===== src/rtl/wisc_pkg.sv =====
// Shared definitions for the 16-bit WISC pipeline front end.
//   WORD_W        : datapath word width
//   OP_HLT        : opcode [15:12] of the halt instruction
//   fetch_state_t : fetch FSM state encoding
//   is_hlt()      : true when an instruction word carries the HLT opcode
package wisc_pkg;

    localparam int WORD_W = 16;
    localparam logic [3:0] OP_HLT = 4'hF;

    typedef logic [WORD_W-1:0] word_t;

    typedef enum logic [1:0] {
        REQ  = 2'd0,
        WAIT = 2'd1,
        HALT = 2'd2
    } fetch_state_t;

    function automatic logic is_hlt(input word_t instr);
        return instr[WORD_W-1 -: 4] == OP_HLT;
    endfunction

endpackage


===== src/rtl/if_slot.sv =====
// One registered fetch entry {valid, instr, pc, pc2}.
// Ports:
//   clk, rst_n        : clock, async active-low reset
//   load              : capture d_* and set valid
//   clear             : drop valid (wins over load)
//   d_instr/d_pc/d_pc2: entry contents to capture
//   valid/instr/pc/pc2: registered entry
module if_slot
    import wisc_pkg::*;
(
    input  logic  clk,
    input  logic  rst_n,
    input  logic  load,
    input  logic  clear,
    input  word_t d_instr,
    input  word_t d_pc,
    input  word_t d_pc2,
    output logic  valid,
    output word_t instr,
    output word_t pc,
    output word_t pc2
);

    logic  valid_q, valid_d;
    word_t instr_q, instr_d;
    word_t pc_q,    pc_d;
    word_t pc2_q,   pc2_d;

    always_comb begin
        valid_d = valid_q;
        instr_d = instr_q;
        pc_d    = pc_q;
        pc2_d   = pc2_q;
        if (clear) begin
            // Payload is left stale; only valid qualifies it.
            valid_d = 1'b0;
        end else if (load) begin
            valid_d = 1'b1;
            instr_d = d_instr;
            pc_d    = d_pc;
            pc2_d   = d_pc2;
        end
    end

    always_ff @(posedge clk or negedge rst_n) begin
        if (!rst_n) begin
            valid_q <= 1'b0;
            instr_q <= '0;
            pc_q    <= '0;
            pc2_q   <= '0;
        end else begin
            valid_q <= valid_d;
            instr_q <= instr_d;
            pc_q    <= pc_d;
            pc2_q   <= pc2_d;
        end
    end

    assign valid = valid_q;
    assign instr = instr_q;
    assign pc    = pc_q;
    assign pc2   = pc2_q;

endmodule


===== src/rtl/fetch_stage.sv =====
// Instruction-fetch stage: one outstanding imem request at a time, a
// two-deep delivery buffer (output slot + hold buffer) towards decode,
// flush/redirect handling and HLT detection.
//
// state | meaning
// ------+-----------------------------------------------------------
// REQ   | may issue a request (unless flushing or hold buffer full)
// WAIT  | one request outstanding, waiting for imem_rvalid
// HALT  | HLT fetched; idle until flush or reset
//
// Ports:
//   clk, rst_n                 : clock, async active-low reset
//   pc_in                      : current PC from the PC block
//   pc_adv                     : PC register write enable (request accepted)
//   imem_req/imem_addr         : instruction memory request and address
//   imem_ready                 : memory accepts the request this cycle
//   imem_rvalid/imem_rdata     : returned instruction word
//   flush                      : redirect; kills all in-flight fetch state
//   stall                      : decode cannot accept this cycle
//   if_valid/if_instr/if_pc/if_pc2 : fetched instruction to decode
//   halted                     : FSM is in HALT
module fetch_stage
    import wisc_pkg::*;
(
    input  logic  clk,
    input  logic  rst_n,
    input  word_t pc_in,
    output logic  pc_adv,
    output logic  imem_req,
    output word_t imem_addr,
    input  logic  imem_ready,
    input  logic  imem_rvalid,
    input  word_t imem_rdata,
    input  logic  flush,
    input  logic  stall,
    output logic  if_valid,
    output word_t if_instr,
    output word_t if_pc,
    output word_t if_pc2,
    output logic  halted
);

    fetch_state_t state_q, state_d;
    word_t        pend_pc_q, pend_pc_d;
    logic         discard_q, discard_d;

    logic  hold_v;
    word_t hold_instr, hold_pc, hold_pc2;

    logic  consume;
    logic  rsp;
    logic  rsp_keep;
    logic  accept;
    logic  out_from_hold;
    logic  out_from_rsp;
    logic  out_load;
    logic  out_clear;
    logic  hold_load;
    logic  hold_clear;
    word_t out_d_instr, out_d_pc, out_d_pc2;
    word_t rsp_pc2;

    assign imem_addr = pc_in;
    assign halted    = (state_q == HALT);
    assign rsp_pc2   = pend_pc_q + word_t'(2);

    // Request side. stall never gates the request: backpressure is only
    // through the hold buffer, which caps buffered instructions at two.
    always_comb begin
        imem_req = (state_q == REQ) && !flush && !hold_v;
        accept   = imem_req && imem_ready;
        pc_adv   = accept;
    end

    // Response routing between the output slot and the hold buffer.
    always_comb begin
        consume  = if_valid && !stall;
        rsp      = (state_q == WAIT) && imem_rvalid;
        rsp_keep = rsp && !discard_q && !flush;

        out_from_hold = !flush && consume && hold_v;
        out_from_rsp  = rsp_keep && !out_from_hold && (!if_valid || consume);
        out_load      = out_from_hold || out_from_rsp;
        out_clear     = flush || (consume && !out_load);

        // A kept response that the output slot cannot take goes to hold;
        // this also covers hold being promoted and refilled in one cycle.
        hold_load  = rsp_keep && !out_from_rsp;
        hold_clear = flush || (out_from_hold && !hold_load);

        if (out_from_hold) begin
            out_d_instr = hold_instr;
            out_d_pc    = hold_pc;
            out_d_pc2   = hold_pc2;
        end else begin
            out_d_instr = imem_rdata;
            out_d_pc    = pend_pc_q;
            out_d_pc2   = rsp_pc2;
        end
    end

    // Discard tracks a request that was outstanding when a flush hit; its
    // response is dropped when it arrives. A flush coinciding with the
    // response drops the data directly and leaves nothing to discard.
    always_comb begin
        discard_d = discard_q;
        if (rsp) begin
            discard_d = 1'b0;
        end
        if (flush && (state_q == WAIT) && !imem_rvalid) begin
            discard_d = 1'b1;
        end
    end

    always_comb begin
        state_d   = state_q;
        pend_pc_d = pend_pc_q;
        if (accept) begin
            pend_pc_d = pc_in;
        end
        case (state_q)
            REQ: begin
                if (accept) begin
                    state_d = WAIT;
                end
            end
            WAIT: begin
                // A flush without rvalid keeps us here: the request is
                // still outstanding and must be drained before reissuing.
                if (imem_rvalid) begin
                    if (rsp_keep && is_hlt(imem_rdata)) begin
                        state_d = HALT;
                    end else begin
                        state_d = REQ;
                    end
                end
            end
            HALT: begin
                if (flush) begin
                    state_d = REQ;
                end
            end
            default: begin
                state_d = REQ;
            end
        endcase
    end

    always_ff @(posedge clk or negedge rst_n) begin
        if (!rst_n) begin
            state_q   <= REQ;
            pend_pc_q <= '0;
            discard_q <= 1'b0;
        end else begin
            state_q   <= state_d;
            pend_pc_q <= pend_pc_d;
            discard_q <= discard_d;
        end
    end

    if_slot u_out_slot (
        .clk     (clk),
        .rst_n   (rst_n),
        .load    (out_load),
        .clear   (out_clear),
        .d_instr (out_d_instr),
        .d_pc    (out_d_pc),
        .d_pc2   (out_d_pc2),
        .valid   (if_valid),
        .instr   (if_instr),
        .pc      (if_pc),
        .pc2     (if_pc2)
    );

    if_slot u_hold_slot (
        .clk     (clk),
        .rst_n   (rst_n),
        .load    (hold_load),
        .clear   (hold_clear),
        .d_instr (imem_rdata),
        .d_pc    (pend_pc_q),
        .d_pc2   (rsp_pc2),
        .valid   (hold_v),
        .instr   (hold_instr),
        .pc      (hold_pc),
        .pc2     (hold_pc2)
    );

endmodule


===== config.mk =====
export PLATFORM = ihp-sg13g2
export DESIGN_NAME = fetch_stage
export DESIGN_NICKNAME = d
export VERILOG_FILES = /design/src/rtl/wisc_pkg.sv /design/src/rtl/if_slot.sv /design/src/rtl/fetch_stage.sv
export SDC_FILE = /design/constraint.sdc
export NUM_CORES = 1
export LEC_CHECK = 0
export ABC_CLOCK_PERIOD_IN_PS = 1400
export BUFFER_PORTS_ARGS = -buffer_cell sg13g2_buf_1
export CAP_MARGIN = 20
export CORE_MARGIN = 20
export CORE_UTILIZATION = 50
export CTS_CLUSTER_DIAMETER = 30
export DETAILED_ROUTE_END_ITERATION = 10
export HOLD_SLACK_MARGIN = 0.02
export PLACE_DENSITY = 0.81
export SKIP_CTS_REPAIR_TIMING = 1
export SYNTH_ARGS = -nofsm -noshare
export SYNTH_HDL_FRONTEND = slang
export SYNTH_SLANG_ARGS = --single-unit
export TNS_END_PERCENT = 1

===== constraint.sdc =====
create_clock -name clk -period 1.4 [get_ports clk]
set_clock_uncertainty 0.05 [all_clocks]
set_input_delay 0.07 -clock clk [delete_from_list [all_inputs] [get_ports clk]]
set_output_delay 0.07 -clock clk [all_outputs]
set_load 0.05 [all_outputs]

==> out/results.tsv, run 1 <==
stage	metric	value	unit
placed_design	placed_area	0.0101	mm^2
routing	number_of_nets_still_failing_antenna_checks_after_routing	0	
floorplan	tapCellCount	0	
cells_and_area	layout-drive-gt1-share	12.1	%
floorplan	placement_rows	34	
critical_path	startpoint_type	flip-flop	
sta	final.setup.tns	0	ps
sta	max_slew_margin	90.0	%
run	drv.max_cap_violation_count	0	
critical_path	ff2ff_setup_slack	60	ps
synthesis	ys_ff_latch	115	
cells_and_area	mostFrequentLayoutCell	sg13g2_buf_1	
critical_path	timing.critical_path.required	1280	ps
critical_path	maximum_fanout_count_along_the_critical_path	7	
routing	detailedRoute.firstPassIterationCount	4	
grt	grt_overflow_total	0	
cells_and_area	final_net_count	722	
sta	hold_violations	0	
grt	first_global_vias	4167	
run_status	violations	fanout limit	
synthesis	post_synth.cell_area_avg	20.0	um^2
routing	wl	19.1	mm
cells_and_area	mostFrequentLayoutCells	sg13g2_buf_1 (157), sg13g2_dfrbpq_1 (114), sg13g2_nor2_1 (88)	
run_status	status	finished with violations	
floorplan	die_height	175	um
grt	maximum_number_of_pins_on_one_net_before_global_route_repair	17	
pwr	p_total	11.1	mW
synthesis	ys.warnings.count	1	
synthesis	net_count_after_synthesis	493	
clock_network	clockBufferDepth	3	
grt	gr-usage-all-layers	8.20	%
cells_and_area	area_grow_syn2layout	29.2	%
sta	maximum_operating_frequency	0.724	GHz
routing	via_per_inst	5.89	
floorplan	initial_utilization	52.6	%
floorplan	io_pins	106	
critical_path	crit_path_category	reg2out	
synthesis	synth_area	0.00909	mm^2
routing	detailed_router_s_first_iteration_violation_count	212	
floorplan	fp.dieArea	0.0306	mm^2
cells_and_area	final.fill_count	773	
sta	finalHoldWorstSlack	143	ps
routing	wire_per_inst	27.5	um
clock_network	ctsRootBufferMaster	sg13g2_buf_4	
sta	finalWorstPathRequiredPeriod	1380	ps
sta	fanout_violations	1	
placed_design	gp_routability_congestion	0.538	
routing	vias	4093	
sta	rsz_0062_raised_after_global_routing	yes	
floorplan	core	0.0173	mm^2
placed_design	place_hpwl	13.9	mm
sta	timing_worst_slew_pin_value	251	ps
clock_network	cts.reportedPaths.clkPinSlew	40	ps
sta	timing.final.max_slew_violations	0	
critical_path	timing.critical_path.arrival	1260	ps
grt	initial_antenna_violation_count	0	
clock_network	total_clock_buffers_created_by_cts	49	
sta	period_share	98.7	%
clock_network	clk_latency	420	ps
clock_network	numClockSinks	115	
min_path	min_path_type	in2reg	
pwr	power.density_cell_area	947	mW/mm^2
cells_and_area	multi_input_comb_area	0.00299	mm^2
cells_and_area	antenna_diode_instance_count	0	
placed_design	numPortBuffers	105	
cells_and_area	final_util	68.0	%
clock_network	h-tree-depth	5	
synthesis	synthesis.instances	455	
clock_network	cts_tree	done	
floorplan	floorplan.die.width	175	um
pwr	power.leakage	435	nW
pwr	irDropWorstVdd	8.68	mV
routing	detail_route.drc_violations	0	
grt	grt_pass1_wl	28.7	mm
sta	setup_viol_count_final	0	
cells_and_area	finalInstanceArea	0.0118	mm^2
synthesis	synth.yosys.seq_area_share	62.0	%
critical_path	end_kind	primary output	
cells_and_area	regArea	0.00564	mm^2
synthesis	synthDistinctLibCells	28	
[final timing paths]
path                                    from  depth (start not counted)                 end
setup / recovery                  state_q[1]                          5              pc_adv
min in group asynchronous              rst_n                          2   u_out_slot.pc[12]
setup reg to reg           u_hold_slot.valid                          5  u_out_slot.pc2[15]
hold / removal                   imem_rvalid                          3          state_q[0]
max in group asynchronous              rst_n                          4   u_out_slot.pc2[2]
hold reg to reg             u_out_slot.pc[9]                          2    u_out_slot.pc[9]
[routing by layer]
metal / routed length [um] / GRT usage, % / part of all wire (%)
Metal5: 0 / 0 / 0
Metal4: 458 / 0.0882 / 2.4
Metal2: 10000 / 19.9 / 53
Metal3: 8610 / 13.6 / 45
[sequential cells by signal, summed over array words and instances (netlist names)]
register / cells
pend_pc_q: 16
u_hold_slot.pc: 15
state_q: 2
u_out_slot.pc: 15
u_hold_slot.pc2: 16
u_hold_slot.instr: 16
u_out_slot.pc2: 16
u_hold_slot.valid: 1
u_out_slot.valid: 1
discard_q: 1
u_out_slot.instr: 16
[per-stage QoR]
step	cells	setup WS (ps)
2_1_floorplan	455	53.9
4_1_cts	648	-248
6_report	695	18.7
3_3_place_gp	586	113
5_1_grt	695	-69.9
3_5_place_dp	586	-10.8
[logic make-up after synthesis]
family / Yosys count / share of synthesized area [%]
AO/OA/AOI/OAI: 70 / 7.67
flip-flops: 115 / 62.0
buffers and inverters: 62 / 5.49
XOR/XNOR: 14 / 2.23
AND/OR/NAND/NOR: 146 / 13.0
multiplexers: 48 / 9.60
[cells in the mapped netlist]
cell / number / area (um^2)
sg13g2_a21o_1: 1 / 12.7
sg13g2_a21oi_1: 18 / 163
sg13g2_a221oi_1: 4 / 58.1
sg13g2_a22oi_1: 21 / 228
sg13g2_and2_1: 1 / 9.07
sg13g2_and3_1: 2 / 25.4
sg13g2_and4_1: 1 / 14.5
sg13g2_buf_1: 26 / 189
sg13g2_buf_2: 9 / 81.6
sg13g2_buf_4: 7 / 102
sg13g2_buf_8: 1 / 23.6
sg13g2_dfrbpq_1: 115 / 5630
sg13g2_inv_1: 19 / 103
sg13g2_mux2_1: 47 / 853
sg13g2_mux2_2: 1 / 20.0
sg13g2_nand2_1: 12 / 87.1
sg13g2_nand3_1: 6 / 54.4
sg13g2_nand4_1: 5 / 54.4
sg13g2_nor2_1: 89 / 646
sg13g2_nor2_2: 1 / 10.9
sg13g2_nor2b_1: 4 / 36.3
sg13g2_nor3_1: 22 / 200
sg13g2_nor3_2: 1 / 16.3
sg13g2_nor4_1: 1 / 10.9
sg13g2_nor4_2: 1 / 21.8
sg13g2_o21ai_1: 26 / 236
sg13g2_xnor2_1: 6 / 87.1
sg13g2_xor2_1: 8 / 116
[where the power goes]
part	internal, mW	switching [mW]
sequential	5.59	0.353
combinational	0.680	1.78
clock	1.72	1.01
total	7.99	3.14
[cell type report]
class | instances | area share [%]
clock buffer | 49 | 7.29
multi-input combinational | 278 | 25.4
sequential | 115 | 48.0
clock inverter | 13 | 0.602
inverter | 19 | 0.880
timing repair buffer | 221 | 17.9
[worst max-delay path, cell delays in order, from the launching register on]
cell	delay [ps]
sg13g2_dfrbpq_1	210
sg13g2_nor4_2	190
sg13g2_nand2_2	150
sg13g2_buf_4	140
sg13g2_inv_1	50
sg13g2_buf_8	90
(Power assumes the default switching activity.)
==> run 2: changes to the inputs <==
--- a/config.mk
+++ b/config.mk
@@ -10,6 +10,7 @@
 export CAP_MARGIN = 20
 export CORE_MARGIN = 20
 export CORE_UTILIZATION = 50
+export CTS_BUF_LIST = sg13g2_buf_4 sg13g2_buf_8 sg13g2_buf_16
 export CTS_CLUSTER_DIAMETER = 30
 export DETAILED_ROUTE_END_ITERATION = 10
 export HOLD_SLACK_MARGIN = 0.02
==> out/results.tsv, run 2 (synthesis gave the netlist of run 1 again) <==
stage	metric	value	unit	change
floorplan	fp.dieArea	0.0306	mm^2	unchanged
cells_and_area	area_grow_syn2layout	36.1	%	was 29.2%
clock_network	clk_latency	550	ps	was 420 ps
pwr	power.leakage	418	nW	was 435 nW
placed_design	placed_cells	586		unchanged
routing	vias	4200		was 4,093
min_path	hold_depth	4		was 3
pwr	p_total	12.2	mW	was 11.1 mW
critical_path	ff2ff_setup_slack	50	ps	was 60 ps
critical_path	startpoint_type	flip-flop		unchanged
min_path	holdCritStartpoint	imem_rdata[9]		was imem_rvalid
critical_path	maximum_fanout_count_along_the_critical_path	7		unchanged
pwr	power.density_cell_area	990	mW/mm^2	was 947 mW/mm^2
grt	grt_pass1_wl	29.1	mm	was 28.7 mm
routing	wire_per_inst	28.1	um	was 27.5 um
floorplan	initial_utilization	52.6	%	unchanged
routing	wl	19.9	mm	was 19.1 mm
sta	finalWorstPathRequiredPeriod	1430	ps	was 1380 ps
routing	detailed_router_s_first_iteration_violation_count	287		was 212
sta	max_slew_margin	86.6	%	was 90.0%
critical_path	end_kind	primary output		unchanged
sta	period_share	102	%	was 98.7%
clock_network	clockBufferDepth	3		unchanged
cells_and_area	layout-drive-gt1-share	12.3	%	was 12.1%
placed_design	gp_routability_congestion	0.538		unchanged
sta	setup_ws	-26.9	ps	was 18.7 ps
floorplan	placement_rows	34		unchanged
grt	maximum_number_of_pins_on_one_net_before_global_route_repair	17		unchanged
sta	hold_violations	0		unchanged
floorplan	core	0.0173	mm^2	unchanged
critical_path	rr_startpoint	pend_pc_q[3]		was u_hold_slot.valid
routing	number_of_nets_still_failing_antenna_checks_after_routing	0		unchanged
grt	initial_antenna_violation_count	0		unchanged
cells_and_area	final.fill_count	710		was 773
placed_design	numPortBuffers	105		unchanged
sta	final.setup.tns	-26.9	ps	was 0 ps
sta	maximum_operating_frequency	0.701	GHz	was 0.724 GHz
clock_network	cts.reportedPaths.clkPinSlew	30	ps	was 40 ps
floorplan	io_pins	106		unchanged
clock_network	total_clock_buffers_created_by_cts	49		unchanged
cells_and_area	final_net_count	735		was 722
sta	fanout_violations	1		unchanged
routing	detailedRoute.firstPassIterationCount	4		unchanged
run_status	status	finished with violations		unchanged
clock_network	numClockSinks	115		unchanged
cells_and_area	antenna_diode_instance_count	0		unchanged
sta	setup_viol_count_final	1		was 0
clock_network	ctsRootBufferMaster	sg13g2_buf_4		unchanged
floorplan	floorplan.die.width	175	um	unchanged
sta	finalHoldWorstSlack	41.8	ps	was 143 ps
placed_design	place_hpwl	13.9	mm	unchanged
routing	wire_length_on_metal4	549	um	was 458 um
routing	detail_route.drc_violations	0		unchanged
critical_path	timing.critical_path.arrival	1310	ps	was 1260 ps
run	drv.max_cap_violation_count	0		unchanged
clock_network	h-tree-depth	5		unchanged
sta	timing.final.max_slew_violations	0		unchanged
critical_path	reg2reg_to	u_out_slot.pc2[12]		was u_out_slot.pc2[15]
clock_network	cts_tree	done		unchanged
run_status	violations	fanout limit, setup timing		was fanout limit
critical_path	timing.critical_path.required	1280	ps	about the same
grt	first_global_vias	4193		was 4,167
cells_and_area	finalNonFillerCells	708		was 695
min_path	min_path_type	in2reg		unchanged
pwr	irDropWorstVdd	8.30	mV	was 8.68 mV
grt	gr-usage-all-layers	8.38	%	was 8.20%
critical_path	crit_path_category	reg2out		unchanged
cells_and_area	mostFrequentLayoutCells	sg13g2_buf_1 (155), sg13g2_dfrbpq_1 (112), sg13g2_nor2_1 (88)		was sg13g2_buf_1 (157), sg13g2_dfrbpq_1 (114), sg13g2_nor2_1 (88)
grt	grt_overflow_total	0		unchanged
sta	timing_worst_slew_pin_value	335	ps	was 251 ps
routing	via_per_inst	5.93		was 5.89
sta	rsz_0062_raised_after_global_routing	yes		unchanged
critical_path	timing.reg2reg.worst_path_depth	5		unchanged
floorplan	die_height	175	um	unchanged
routing	wl_metal3	8.69	mm	was 8.61 mm
min_path	hold-path-endpoint	u_out_slot.instr[9]		was state_q[0]
cells_and_area	mostFrequentLayoutCell	sg13g2_buf_1		unchanged
routing	metal2_length	10.7	mm	was 10.0 mm
floorplan	tapCellCount	0		unchanged
[run 2: cell types whose count changed in the layout (fill, tap and decap cells not counted), sizes merged]
cell | before | now
dlygate4sd3 | 39 | 54
buf | 231 | 229
[run 2: worst max path at each step]
stage                                       to  cells past startpoint  slack [ps]         startpoint
after floorplan                         pc_adv                      5          50  u_hold_slot.valid
after global placement      u_hold_slot.pc2[3]                      8         110         state_q[0]
after detailed placement  u_out_slot.instr[13]                      6         -10  u_hold_slot.valid
after CTS                               pc_adv                      5        -390  u_hold_slot.valid
after global routing                    pc_adv                      5        -130         state_q[1]
final                                   pc_adv                      5         -30  u_hold_slot.valid
[run 2: worst max-delay path, cell delays in order, from the launching register on]
cell	delay, ps
sg13g2_dfrbpq_2	220
sg13g2_nor4_2	170
sg13g2_nand2_2	150
sg13g2_buf_8	130
sg13g2_inv_8	30
sg13g2_buf_16	70
[run 2: metrics by stage]
stage                     worst slack (ps)  instance area (um^2)  utilization (%)
after detailed placement             -10.8                 10100             58.4
final                                -26.9                 12400             71.7
after global routing                  -127                 12400             71.7
after floorplan                       53.9                  9100                -
after CTS                             -393                 11400             65.8
after global placement                 113                 10100             58.4
[run 2: layout make-up]
| cell class | count | area, um^2 | area share, % |
|---|---|---|---|
| Clock buffer | 49 | 1200 | 9.73 |
| Timing Repair Buffer | 234 | 2360 | 19.1 |
| Sequential cell | 115 | 5640 | 45.6 |
| Clock inverter | 13 | 70.8 | 0.572 |
| Inverter | 19 | 116 | 0.938 |
| Multi-Input combinational cell | 278 | 2990 | 24.1 |
[run 2: report_power, final]
| group | internal (mW) | total (mW) | switching [mW] |
|---|---|---|---|
| logic | 0.715 | 2.51 | 1.79 |
| registers | 5.60 | 5.96 | 0.361 |
| clock network | 2.61 | 3.78 | 1.18 |
[run 2: metal layers]
metal,part of all wire (%),GRT usage [%]
Metal2,54,20.7
Metal3,44,13.5
Metal4,2.8,0.176
Metal5,0,0
==> run 3: changes to the inputs <==
--- a/config.mk
+++ b/config.mk
@@ -8,6 +8,7 @@
 export ABC_CLOCK_PERIOD_IN_PS = 1400
 export BUFFER_PORTS_ARGS = -buffer_cell sg13g2_buf_1
 export CAP_MARGIN = 20
+export CORE_ASPECT_RATIO = 1.4
 export CORE_MARGIN = 20
 export CORE_UTILIZATION = 50
 export CTS_BUF_LIST = sg13g2_buf_4 sg13g2_buf_8 sg13g2_buf_16
==> out/results.tsv, run 3 (synthesis gave the netlist of run 1 again) <==
stage	metric	value	unit	change
run_status	violations	fanout limit		was fanout limit, setup timing
sta	fanout_violations	1		unchanged
pwr	switching_share	26.5	%	was 27.2%
routing	top_signal_layer_used	Metal5		
grt	gr-usage-all-layers	8.61	%	was 8.38%
min_path	min_path_type	in2reg		unchanged
clock_network	clk_latency	360	ps	was 550 ps
clock_network	clockBufferDepth	3		unchanged
routing	vias	4187		was 4,200
routing	via_per_inst	6.10		was 5.93
critical_path	timing.reg2reg.worst_path_depth	6		was 5
min_path	hold_depth	3		was 4
clock_network	cts.reportedPaths.clkPinSlew	20	ps	was 30 ps
placed_design	place_hpwl	14.3	mm	was 13.9 mm
clock_network	ctsRootBufferMaster	sg13g2_buf_8		was sg13g2_buf_4
routing	detail_route.drc_violations	0		unchanged
pwr	irDropWorstVdd	20.1	mV	was 8.30 mV
routing	wire_per_inst	29.0	um	was 28.1 um
routing	number_of_nets_still_failing_antenna_checks_after_routing	0		unchanged
sta	timing_worst_slew_pin_value	357	ps	was 335 ps
routing	metal2_length	10.9	mm	was 10.7 mm
pwr	power.leakage	450	nW	was 418 nW
critical_path	crit_path_category	reg2reg		was reg2out
routing	wire_length_on_metal4	749	um	was 549 um
clock_network	h-tree-depth	5		unchanged
grt	maximum_number_of_pins_on_one_net_before_global_route_repair	17		unchanged
pwr	combPwrFrac	18.9	%	was 20.5%
routing	detailed_router_s_first_iteration_violation_count	222		was 287
cells_and_area	final_util	69.5	%	was 71.7%
cells_and_area	antenna_diode_instance_count	0		unchanged
cells_and_area	final.fill_count	742		was 710
critical_path	startpoint_type	flip-flop		unchanged
routing	detailedRoute.firstPassIterationCount	4		unchanged
floorplan	tapCellCount	0		unchanged
run	drv.max_cap_violation_count	0		unchanged
pwr	power.density_cell_area	1070	mW/mm^2	was 990 mW/mm^2
critical_path	maximum_fanout_count_along_the_critical_path	8		was 7
grt	grt_overflow_total	0		unchanged
clock_network	cts_tree	done		unchanged
cells_and_area	mostFrequentLayoutCell	sg13g2_buf_1		unchanged
sta	rsz_0062_raised_after_global_routing	yes		unchanged
routing	wl	19.9	mm	about the same
pwr	power_frac_clock	36.0	%	was 30.9%
clock_network	numClockSinks	115		unchanged
grt	initial_antenna_violation_count	0		unchanged
clock_network	total_clock_buffers_created_by_cts	49		unchanged
pwr	internal_power	9.67	mW	was 8.92 mW
cells_and_area	final_net_count	713		was 735
sta	final.setup.tns	0	ps	was -26.9 ps
floorplan	placement_rows	41		was 34
cells_and_area	area_grow_syn2layout	34.7	%	was 36.1%
cells_and_area	mostFrequentLayoutCells	sg13g2_buf_1 (158), sg13g2_dfrbpq_1 (115), sg13g2_nor2_1 (89)		was sg13g2_buf_1 (155), sg13g2_dfrbpq_1 (112), sg13g2_nor2_1 (88)
sta	period_share	97.4	%	was 102%
sta	timing.final.max_slew_violations	0		unchanged
sta	maximum_operating_frequency	0.733	GHz	was 0.701 GHz
floorplan	floorplan.die.width	154	um	was 175 um
placed_design	numPortBuffers	105		unchanged
pwr	power.sequential.fraction	45.2	%	was 48.6%
placed_design	gp_routability_congestion	0.550		was 0.538
routing	wl_metal3	8.18	mm	was 8.69 mm
pwr	power.switching	3.49	mW	was 3.33 mW
floorplan	fp.dieArea	0.0307	mm^2	was 0.0306 mm^2
critical_path	timing.critical_path.required	1570	ps	was 1280 ps
sta	finalWorstPathRequiredPeriod	1360	ps	was 1430 ps
run_status	status	finished with violations		unchanged
critical_path	end_kind	flip-flop		was primary output
grt	first_global_vias	4147		was 4,193
critical_path	timing.critical_path.arrival	1530	ps	was 1310 ps
sta	hold_violations	0		unchanged
grt	grt_pass1_wl	29.3	mm	was 29.1 mm
floorplan	die_height	200	um	was 175 um
sta	max_slew_margin	85.7	%	was 86.6%
floorplan	initial_utilization	51.6	%	was 52.6%
sta	setup_viol_count_final	0		was 1
cells_and_area	layout-drive-gt1-share	10.6	%	was 12.3%
floorplan	io_pins	106		unchanged
floorplan	core	0.0176	mm^2	was 0.0173 mm^2
[run 3: cell count changes in the layout (fill, tap and decap cells not counted), sizes merged]
cell         delta
buf             -5
dlygate4sd3    -17
[run 3: per-stage QoR]
| step | power, mW | cell area, um^2 | setup WS [ps] | hold WS [ps] | instances |
|---|---|---|---|---|---|
| after global placement | 8.30 | 10100 | 152 | 192 | 585 |
| final | 13.2 | 12300 | 36.7 | 60.3 | 686 |
| after detailed placement | 8.38 | 10100 | 101 | 193 | 585 |
| after CTS | 13.1 | 11600 | -150 | -190 | 647 |
| after floorplan | 7.62 | 9100 | 53.9 | 72.7 | 455 |
| after global routing | 13.6 | 12300 | -54.4 | 79.2 | 686 |
[run 3: path summary, 6_finish.rpt]
check                                       start  slack [ps]                    to
worst max-delay path            u_hold_slot.valid          40   u_out_slot.instr[3]
worst min-delay path                        stall          60      u_out_slot.valid
worst max register to register  u_hold_slot.valid          40   u_out_slot.instr[3]
worst min register to register  u_out_slot.pc[14]         250     u_out_slot.pc[14]
max in group asynchronous                   rst_n         790  u_hold_slot.instr[9]
min in group asynchronous                   rst_n          90    u_hold_slot.pc2[8]
[run 3: power by group through the flow]
stage          sequential (mW)  combinational, mW  clock, mW
3_5_place_dp              5.97               2.41          0
4_1_cts                   5.95               2.44       4.75
3_3_place_gp              5.94               2.36          0
6_report                  5.95               2.48       4.73
2_1_floorplan             6.96              0.657          0
5_1_grt                   6.02               2.66       4.92
[run 3: critical path, stage by stage (launching register included)]
cell and delay [ps]:
sg13g2_dfrbpq_1 180, sg13g2_o21ai_1 190, sg13g2_nand4_1 190, sg13g2_nand2_1 260
sg13g2_buf_2 200, sg13g2_nor2_1 50, sg13g2_nor3_1 100
[run 3: final cells by class]
cell class                 instances  area, um^2  share of cell area [%]
timing repair buffer             212        1960                    16.0
multi-input combinational        278        2980                    24.3
clock buffer                      49        1500                    12.3
sequential                       115        5630                    46.0
clock inverter                    13        70.8                   0.578
inverter                          19         103                   0.844
[run 3: routing by layer]
metal   GRT usage [%]  vias to the layer above
Metal5              0                        -
Metal4          0.151                        3
Metal3           12.5                      123
Metal2           23.2                     1970
Metal1              -                     2091
